`src/rtl/imm_gen.sv`:
```
// RV32I immediate generator: decodes the selected immediate format and registers it for one cycle.
// Optional feature: define IMM_GEN_CSR_EN to decode imm_sel=110 as the Z (CSR uimm) format.
module imm_gen (
  input  logic        clk,
  input  logic        rst_n,
  input  logic [31:0] imm_in,
  input  logic [2:0]  imm_sel,
  input  logic        in_valid,
  output logic [31:0] imm_out,
  output logic        out_valid
);

  typedef enum logic [2:0] {
    SelI     = 3'b000,
    SelShamt = 3'b001,
    SelS     = 3'b010,
    SelB     = 3'b011,
    SelU     = 3'b100,
    SelJ     = 3'b101,
    SelZ     = 3'b110,
    SelRsvd  = 3'b111
  } imm_sel_e;

  logic [31:0] w_imm;
  logic        w_sign;
  logic [31:0] r_imm;
  logic        r_valid;

  assign w_sign = imm_in[31];

  always_comb begin
    w_imm = 32'h0000_0000;
    unique case (imm_sel_e'(imm_sel))
      SelI:     w_imm = {{20{w_sign}}, imm_in[31:20]};
      SelShamt: w_imm = {27'b0, imm_in[24:20]};
      SelS:     w_imm = {{20{w_sign}}, imm_in[31:25], imm_in[11:7]};
      SelB:     w_imm = {{19{w_sign}}, imm_in[31], imm_in[7], imm_in[30:25], imm_in[11:8], 1'b0};
      SelU:     w_imm = {imm_in[31:12], 12'b0};
      SelJ:     w_imm = {{11{w_sign}}, imm_in[31], imm_in[19:12], imm_in[20], imm_in[30:21],
                         1'b0};
`ifdef IMM_GEN_CSR_EN
      SelZ:     w_imm = {27'b0, imm_in[19:15]};
`else
      SelZ:     w_imm = 32'h0000_0000;
`endif
      SelRsvd:  w_imm = 32'h0000_0000;
      default:  w_imm = 32'h0000_0000;
    endcase
  end

  // imm_out holds its last value on idle cycles; only out_valid drops.
  always_ff @(posedge clk or negedge rst_n) begin
    if (!rst_n) begin
      r_imm   <= 32'h0000_0000;
      r_valid <= 1'b0;
    end else begin
      r_valid <= in_valid;
      if (in_valid) begin
        r_imm <= w_imm;
      end
    end
  end

  assign imm_out   = r_imm;
  assign out_valid = r_valid;

endmodule

```
`config.mk`:
```
export PLATFORM = ihp-sg13g2
export DESIGN_NAME = imm_gen
export DESIGN_NICKNAME = d
export VERILOG_FILES = /design/src/rtl/imm_gen.sv
export SDC_FILE = /design/constraint.sdc
export NUM_CORES = 1
export LEC_CHECK = 0
export ABC_CLOCK_PERIOD_IN_PS = 1200
export BUFFER_PORTS_ARGS = -buffer_cell sg13g2_buf_2
export CAP_MARGIN = 20
export CORE_MARGIN = 24
export CORE_UTILIZATION = 38
export DETAILED_ROUTE_END_ITERATION = 8
export HOLD_SLACK_MARGIN = 0.05
export PLACE_DENSITY = 0.67
export SLEW_MARGIN = 20
export SYNTH_ARGS = -nofsm -noshare
export SYNTH_HDL_FRONTEND = slang
export SYNTH_SLANG_ARGS = --single-unit
```
`constraint.sdc`:
```
create_clock -name clk -period 1.2 [get_ports clk]
set_clock_uncertainty 0.15 [all_clocks]
set_input_delay 0.12 -clock clk [delete_from_list [all_inputs] [get_ports clk]]
set_output_delay 0.12 -clock clk [all_outputs]
set_load 0.05 [all_outputs]
```
======== Word-level counts from Yosys, hierarchy flattened ========
Index checks and enable logic that the tools add are counted.
storage, ports and cells
  register bits ........................... 33
  input port bits ......................... 38
  output and inout bits ................... 33
operators by class
  equal/unequal tests ..................... 7
  multiplexer cells ....................... 1
  reduce and logical (&&, ||, !) cells .... 2
operators with widths
  operator                                             number
  one-hot mux 32 bit (7 select lines)                  1
  equality test 3 bit, second input constant           4
  equality test 3 x 2 -> 1 bit, second input constant  2
  equality test 3 x 1 -> 1 bit, second input constant  1
  zero test 3 bit                                      1
  OR reduction 2 bit                                   1

======== Longest topological paths before layout ========
Gate-level depths: netlist of run 1.
  word-level depth ........................ 3
  mapped depth ............................ 7
  mapped depth without buffers ............ 4

======== Least setup slack after synthesis of run 1 ========
Ideal clock, no wire load.
  kind .................................... input port to flip-flop
  start point ............................. input imm_sel[1]
  end point ............................... register r_imm[20] (netlist: imm_out[20])
  data arrival time ....................... 0.801 ns
  path slack .............................. 0.124 ns
  stages .................................. 6
  buffers on the path ..................... 2
  path through ............................ buf_16 -> nor2b_2 -> xnor2_1 -> or2_2 -> buf_8 -> nand3_1
between the ends
  word-level cells in the longest chain between the ends .. 3
ends and longest elaborated chain
  item                                     RTL line  source
  from (decl)                              7         input logic [2:0] imm_sel,
  equality test 3 bit                      33        unique case (imm_sel_e'(imm_sel))
  OR reduction 2 bit (no line)             --
  one-hot mux 32 bit (7 select lines) (*)  33
  to (signal assigned)                     59        r_imm <= w_imm;
  to (decl)                                26        logic [31:0] r_imm;
Every way passes the cells marked *; elsewhere a longest branch is shown, timed or not.
A chain may end at the register's enable or synchronous reset.

======== Worst setup path after layout of run 1 ========
  start point ............................. input imm_in[20]
  end point ............................... register r_imm[0] (netlist: imm_out[0])
between the ends
  word-level cells in the longest chain between the ends .. 1
ends and longest elaborated chain
  item                                 RTL line  source
  from (decl)                          6         input logic [31:0] imm_in,
  one-hot mux 32 bit (7 select lines)  33
No other way between the ends.

==> results of run 1 <==
## worst max-delay path, cell delays in order
cell                  delay [ns]
sg13g2_dlygate4sd3_1        0.36
sg13g2_buf_2                0.09
sg13g2_nand2b_1             0.04
sg13g2_a21oi_1              0.05
sg13g2_dlygate4sd3_1        0.38
sg13g2_mux2_1               0.11
## power by group through the flow
| stage | registers [mW] | logic (mW) | clock network (mW) |
|---|---|---|---|
| detailed placement | 1.66 | 0.487 | 0 |
| global route | 1.65 | 0.570 | 0.629 |
| CTS | 1.64 | 0.538 | 0.576 |
| floorplan | 1.84 | 0.121 | 0 |
| finish | 1.64 | 0.529 | 0.564 |
| global placement | 1.66 | 0.484 | 0 |
## Yosys cell counts
cell type        count
sg13g2_dfrbpq_1     33
sg13g2_nand3_1      24
sg13g2_nand2b_1     18
sg13g2_nand2_1      16
sg13g2_a21oi_1      15
sg13g2_nor2_1       13
sg13g2_o21ai_1       8
sg13g2_buf_1         6
sg13g2_a22oi_1       5
sg13g2_mux2_2        4
sg13g2_inv_1         3
sg13g2_nor2b_1       3
sg13g2_buf_2         2
sg13g2_and2_1        1
sg13g2_buf_16        1
sg13g2_buf_8         1
sg13g2_mux2_1        1
sg13g2_nand3b_1      1
sg13g2_nor2b_2       1
sg13g2_nor3_1        1
sg13g2_or2_2         1
sg13g2_xnor2_1       1
## registers in the layout, indices dropped and copies added, names as in the netlist
register / cells
imm_out: 32
out_valid: 1
## routing by layer
layer,vias to the layer above,routed length [um],part of all wire
Metal3,14,2787,0.41
Metal5,-,0,0
Metal1,796,-,-
Metal4,0,157,0.023
Metal2,636,3882,0.57
## logic make-up after synthesis
group | Yosys count
and+or+nand+nor | 79
buffers and inverters | 13
AOI/OAI and AO/OA | 28
muxes | 5
DFF | 33
xor gates and xnor gates | 1
## final cells by class
type	instances	area (um^2)
fill	410	3148
timing repair buffer	112	1147
sequential	33	1617
inverter	3	16.33
clock buffer	9	130.6
clock inverter	7	38.10
multi-input combinational	113	1049
## worst max path at each step
stage / cells after the start / start / endpoint / slack, ns
floorplan: 6 / imm_sel[1] / imm_out[20] / 0.12
global placement: 6 / imm_sel[0] / imm_out[30] / 0.12
detailed placement: 6 / imm_sel[0] / imm_out[28] / 0.08
CTS: 6 / imm_in[20] / imm_out[0] / 0.02
global route: 6 / imm_in[20] / imm_out[0] / 0.007
finish: 6 / imm_in[20] / imm_out[0] / 0.01
## stage by stage
stage	instances	hold WS (ns)	power, mW
final	277	0.05471	2.737
after global routing	277	0.06275	2.849
after CTS	277	0.05728	2.758
after global placement	237	0.1306	2.140
after floorplan	159	0.002230	1.963
after detailed placement	237	0.1322	2.147
==> flow_summary_export.csv, run 1 <==
group,metric,value,unit
power_and_ir_drop,clock_power_share,0.206,
floorplanning,total_die_area,17960,um^2
timing,post-route-period-util,0.9912,
synth,synth.mux.area_fraction,0.03484,
drt,drc_errors,0,
power_and_ir_drop,internal_power,2.098,mW
power_and_ir_drop,net-switching-power,0.6389,mW
timing,drv_fanout,0,
placed_design,buffer_ports.inserted,63,
timing,max_slew_margin,0.9067,
synth,synth_area_leaders,"sg13g2_dfrbpq_1 57%, sg13g2_nand3_1 7.7%, sg13g2_nand2b_1 5.8%",
job,cap_viol_max_count,0,
synth,share_of_the_synthesized_area_in_compound_gates_ao_oa_aoi_oai,0.09349,
timing,tightest_slew,0.2338,ns
grt,grt_max_degree,9,
floorplanning,core_area,7145,um^2
layout,area_growth_syn_to_layout,42.13,%
timing,max_clock_freq,840.7,MHz
critical_path,critical_path_arrival,1.15,ns
synth,syn_inst,159,
clock_tree,clkTransAtPathRegs,0.04,ns
layout,num_antenna_cells,0,
critical_path,r2r_setup_slack,0.61,ns
hold_path,min_from,"imm_sel[1]",
critical_path,critical_path_end_type,"flop",
timing,layout_min_cycle_time,1.189,ns
layout,finish.utilization,0.5594,
drt,detailedRoute.firstPassIterationCount,4,
layout,layout_common_cells,"64 x sg13g2_buf_2, 33 x sg13g2_dfrbpq_1, 24 x sg13g2_nand3_1, 24 x sg13g2_dlygate4sd3_1, 24 x sg13g2_buf_1",
layout,final_common_cell,"sg13g2_buf_2",
clock_tree,hold_buffers,24,
floorplanning,number_of_rows_in_the_core_area,22,
clock_tree,cts_buffer_depth,2,
drt,routed-via-count,1446,
clock_tree,tritoncts,"built",
synth,post_synth_xor_area_fraction,0.005162,
timing,finalSetupViolations,0,
grt,grt_antenna_before_repair,0,
clock_tree,cts_resized,0,
grt,wire_length_of_the_first_global_routing_pass,10240,um
placed_design,dpl.hpwl,5298,um
clock_tree,clock_tree.htree_level_count,3,
placed_design,dpl-instance-area,3436,um^2
hold_path,hold_path_end,"imm_out[31]",
critical_path,r2r.worst_path.cells,2,
power_and_ir_drop,switching_share,0.2335,
clock_tree,tritoncts_num_sinks,33,
floorplanning,die_extent_in_x,134.0,um
clock_tree,number_of_clock_buffers_inserted_by_tritoncts,9,
power_and_ir_drop,power.sequential.fraction,0.600,
clock_tree,post_cts.repair.setup_buffers,0,
grt,overflow_left_after_global_routing,0,
critical_path,worst_ep_required_time,1.16,ns
layout,final_design_area_no_fill,3997,um^2
run_status,run_status,"completed",
critical_path,worst_r2r_dst,"imm_out[24]",
drt,routedWlPerCell,24.65,um
hold_path,worst_hold_path.num_cells,4,
placed_design,dp_worst_setup_slack,0.08170,ns
clock_tree,worstSkewPairLatency,0.22,ns
power_and_ir_drop,leakage,221.6,nW
layout,post_route_cells_drive_above_1_share,0.2852,
hold_path,worstHoldPathType,"input port to flop",
synth,postSynthRegisterBits,33,
floorplanning,design.portCount,71,
synth,yosysTopAreaCellShare,0.5749,
synth,synth-simple-area-share,0.2394,
grt,grt_util_metal4,0,
timing,setup_tns_final,0,ns
drt,drt-initial-drc-count,61,
timing,timing_hold_violations_final,0,
drt,routed_via_density,5.220,
grt,metal2_demand_to_capacity_share_in_global_routing,0.1393,
timing,rsz_0062_raised_after_global_routing,"false",
power_and_ir_drop,worst_ir_drop_vdd,4540,uV
synth,yosysWarnings,1,
layout,nNetsFinal,310,
grt,grt_usage,0.05326,
synth,synthesized_area_per_cell,17.69,um^2
synth,post_synth_instance_area,2812,um^2
critical_path,reg2reg_launch_point,"imm_out[24]",
grt,grt_most_used_layer,"Metal2",
drt,drt_wl_total,6828,um
grt,vias_in_the_first_global_route,1575,
clock_tree,clk_root_buffer_cell,"sg13g2_buf_4",
placed_design,gp_congestion,0.5315,
power_and_ir_drop,power_density_normalized_to_cell_area,684.7,nW/um^2
synth,synth.distinct_cells,22,
timing,maxSlewViolCount,0,
power_and_ir_drop,power.share.combinational,0.193,
critical_path,worst-setup-path-type,"input port to flop",
floorplanning,floorplan.tapcells,0,
synth,synth_nets,197,
synth,largest_family_of_logic_cells_by_synthesized_area,"simple AND/OR/NAND/NOR gates",
synth,ys_seq_area_frac,0.5749,
synth,post-synth-top-area-cell,"sg13g2_dfrbpq_1",
floorplanning,initial_utilization,0.3936,
drt,route.antenna.remaining_nets,0,
timing,layout_setup_ws,0.01050,ns
floorplanning,die_h,134.0,um
critical_path,startpoint_type,"input port",
critical_path,crit_fanout,3,
grt,use_metal3,0.08057,
Note: power is estimated with default switching activity, not from simulation.
==> run 2: changes to the inputs <==
--- a/config.mk
+++ b/config.mk
@@ -5,14 +5,15 @@
 export SDC_FILE = /design/constraint.sdc
 export NUM_CORES = 1
 export LEC_CHECK = 0
-export ABC_CLOCK_PERIOD_IN_PS = 1200
+export ABC_CLOCK_PERIOD_IN_PS = 1500
 export BUFFER_PORTS_ARGS = -buffer_cell sg13g2_buf_2
 export CAP_MARGIN = 20
 export CORE_MARGIN = 24
 export CORE_UTILIZATION = 38
 export DETAILED_ROUTE_END_ITERATION = 8
-export HOLD_SLACK_MARGIN = 0.05
+export HOLD_SLACK_MARGIN = 0.02
 export PLACE_DENSITY = 0.67
+export SETUP_SLACK_MARGIN = 0.4
 export SLEW_MARGIN = 20
 export SYNTH_ARGS = -nofsm -noshare
 export SYNTH_HDL_FRONTEND = slang
==> constraint.sdc (replaced) <==
create_clock -name clk -period 1.5 [get_ports clk]
set_clock_uncertainty 0.15 [all_clocks]
set_input_delay 0.15 -clock clk [delete_from_list [all_inputs] [get_ports clk]]
set_output_delay 0.15 -clock clk [all_outputs]
set_load 0.05 [all_outputs]
==> flow_summary_export.csv, run 2 (synthesis gave the netlist of run 1 again) <==
group,metric,value,unit
floorplanning,die_extent_in_x,134.0,um
critical_path,cp.buffers_inverters,4,
power_and_ir_drop,worst_ir_drop_vdd,6378,uV
floorplanning,die_h,134.0,um
critical_path,crit_fanout,8,
clock_tree,clk_root_buffer_cell,"sg13g2_buf_4",
floorplanning,core_area,7145,um^2
timing,post-route-period-util,0.6573,
critical_path,worst_ep_required_time,1.42,ns
layout,nNetsFinal,306,
timing,drv_fanout,0,
timing,rsz_0062_raised_after_global_routing,"false",
layout,area_growth_syn_to_layout,40.90,%
clock_tree,tritoncts,"built",
layout,post_route_cells_drive_above_1_share,0.2930,
layout,fill_cells,403,
placed_design,gp_congestion,0.5346,
floorplanning,design.portCount,71,
critical_path,timing.critical_path.mode_cell,"sg13g2_buf_2",
layout,final_common_cell,"sg13g2_buf_2",
critical_path,startpoint_type,"input port",
hold_path,worstHoldPathType,"input port to flop",
clock_tree,number_of_clock_buffers_inserted_by_tritoncts,9,
drt,drt_wl_total,6886,um
placed_design,dpl.cell_count,233,
critical_path,timing.critical_path.cells,"dlygate4sd3_1 -> buf_2 -> buf_1 -> buf_2",
grt,grt_usage,0.05564,
critical_path,critical_path_arrival,0.91,ns
run_status,run_status,"completed",
timing,max_slew_margin,0.9092,
drt,drt-initial-drc-count,92,
power_and_ir_drop,leakage,225.3,nW
power_and_ir_drop,power_density_normalized_to_cell_area,551.5,nW/um^2
clock_tree,cts_buffer_depth,2,
timing,maxSlewViolCount,0,
clock_tree,clkTransAtPathRegs,0.04,ns
clock_tree,clock_tree.htree_level_count,3,
layout,finish.utilization,0.5546,
layout,num_antenna_cells,0,
placed_design,buffer_ports.inserted,63,
layout,multi_input_logic_area,1052,um^2
timing,finalSetupViolations,0,
drt,drc_errors,0,
drt,routed_via_density,5.319,
timing,max_clock_freq,1014,MHz
grt,grt_max_degree,9,
floorplanning,floorplan.tapcells,0,
critical_path,critical_path_end_type,"async pin",
critical_path,critical_path.slowest_cell,"sg13g2_dlygate4sd3_1",
job,cap_viol_max_count,0,
floorplanning,initial_utilization,0.3936,
layout,instances_no_fill,273,
layout,sequential_cell_area,1617,um^2
timing,timing_hold_violations_final,0,
clock_tree,tritoncts_num_sinks,33,
layout,layout_common_cells,"64 x sg13g2_buf_2, 33 x sg13g2_dfrbpq_1, 24 x sg13g2_nand3_1, 23 x sg13g2_dlygate4sd3_1, 21 x sg13g2_buf_1",
grt,grt_antenna_before_repair,0,
floorplanning,number_of_rows_in_the_core_area,22,
floorplanning,total_die_area,17960,um^2
timing,setup_tns_final,0,ns
timing,layout_min_cycle_time,0.9860,ns
critical_path,worst-setup-path-type,"input port to async pin",
critical_path,critical_path.top_delay_family,"buffers and inverters",
drt,detailedRoute.firstPassIterationCount,4,
clock_tree,worstSkewPairLatency,0.21,ns
grt,vias_in_the_first_global_route,1576,
layout,largest_register_ff_count,32,
drt,routed-via-count,1452,
placed_design,dpl.hpwl,5368,um
critical_path,critPathMaxStageDelay,0.34,ns
drt,route.antenna.remaining_nets,0,
timing,tightest_slew,0.2276,ns
critical_path,r2r_setup_slack,0.89,ns
grt,overflow_left_after_global_routing,0,
grt,wire_length_of_the_first_global_routing_pass,10670,um
drt,routedWlPerCell,25.22,um
[run 2: cell types whose count changed in the layout (fill, tap and decap cells not counted)]
cell	delta
sg13g2_buf_1	-3
sg13g2_nor2b_2	+1
sg13g2_dlygate4sd3_1	-1
sg13g2_nor2b_1	-1
[run 2: worst paths after layout]
path | from | to | cells after the start
worst max-delay path | rst_n | imm_out[2] | 4
worst min-delay path | imm_sel[2] | imm_out[31] | 4
worst max register to register | imm_out[16] | imm_out[16] | 2
worst min register to register | imm_out[7] | imm_out[7] | 2
max in group clk | imm_in[24] | imm_out[4] | 5
min in group asynchronous | rst_n | imm_out[17] | 2
[run 2: layer usage]
metal   vias up  wire length (um)  global-route usage
Metal5        -                 0                   0
Metal4        0                49                   0
Metal3       14              2865             0.08037
Metal2      646              3971              0.1504
Metal1      792                 -                   -
[run 2: layout make-up]
| class | instances | share of cell area |
|---|---|---|
| repair buffers | 108 | 0.2798 |
| flip-flops and latches | 33 | 0.4080 |
| clock inverters | 7 | 0.009615 |
| inverters | 3 | 0.004121 |
| multi-input cells | 113 | 0.2656 |
| clock buffers | 9 | 0.03297 |
[run 2: metrics by stage]
stage	setup WS (ns)	hold WS (ns)	power (mW)	instance area, um^2
6_report	0.5140	0.04531	2.185	3963
5_1_grt	0.4898	0.05442	2.277	3963
4_1_cts	0.4182	0.02307	2.200	3941
3_5_place_dp	0.09505	0.1315	1.715	3406
3_3_place_gp	0.1487	0.1305	1.709	3406
2_1_floorplan	0.4008	0.03223	1.570	2812
[run 2: repair_timing]
action | in CTS | in global routing
endpoints found under the setup margin | 6 | 15
pin swaps | 1 | 0
resized for setup | 0 | 2
setup buffers | 1 | 0
gates cloned | 0 | 0
hold endpoints to repair | 29 | 1
hold buffers | 22 | 1
[run 2: report_power, final]
| part | internal [mW] | switching [mW] | total [mW] |
|---|---|---|---|
| Combinational | 0.156 | 0.268 | 0.424 |
| Sequential | 1.29 | 0.0281 | 1.31 |
| Clock | 0.233 | 0.213 | 0.447 |
[run 2: worst register-to-register path: stages (launching register included)]
cell and delay [ns]:
sg13g2_dfrbpq_1 0.20, sg13g2_nor2_1 0.04, sg13g2_a21oi_1 0.08
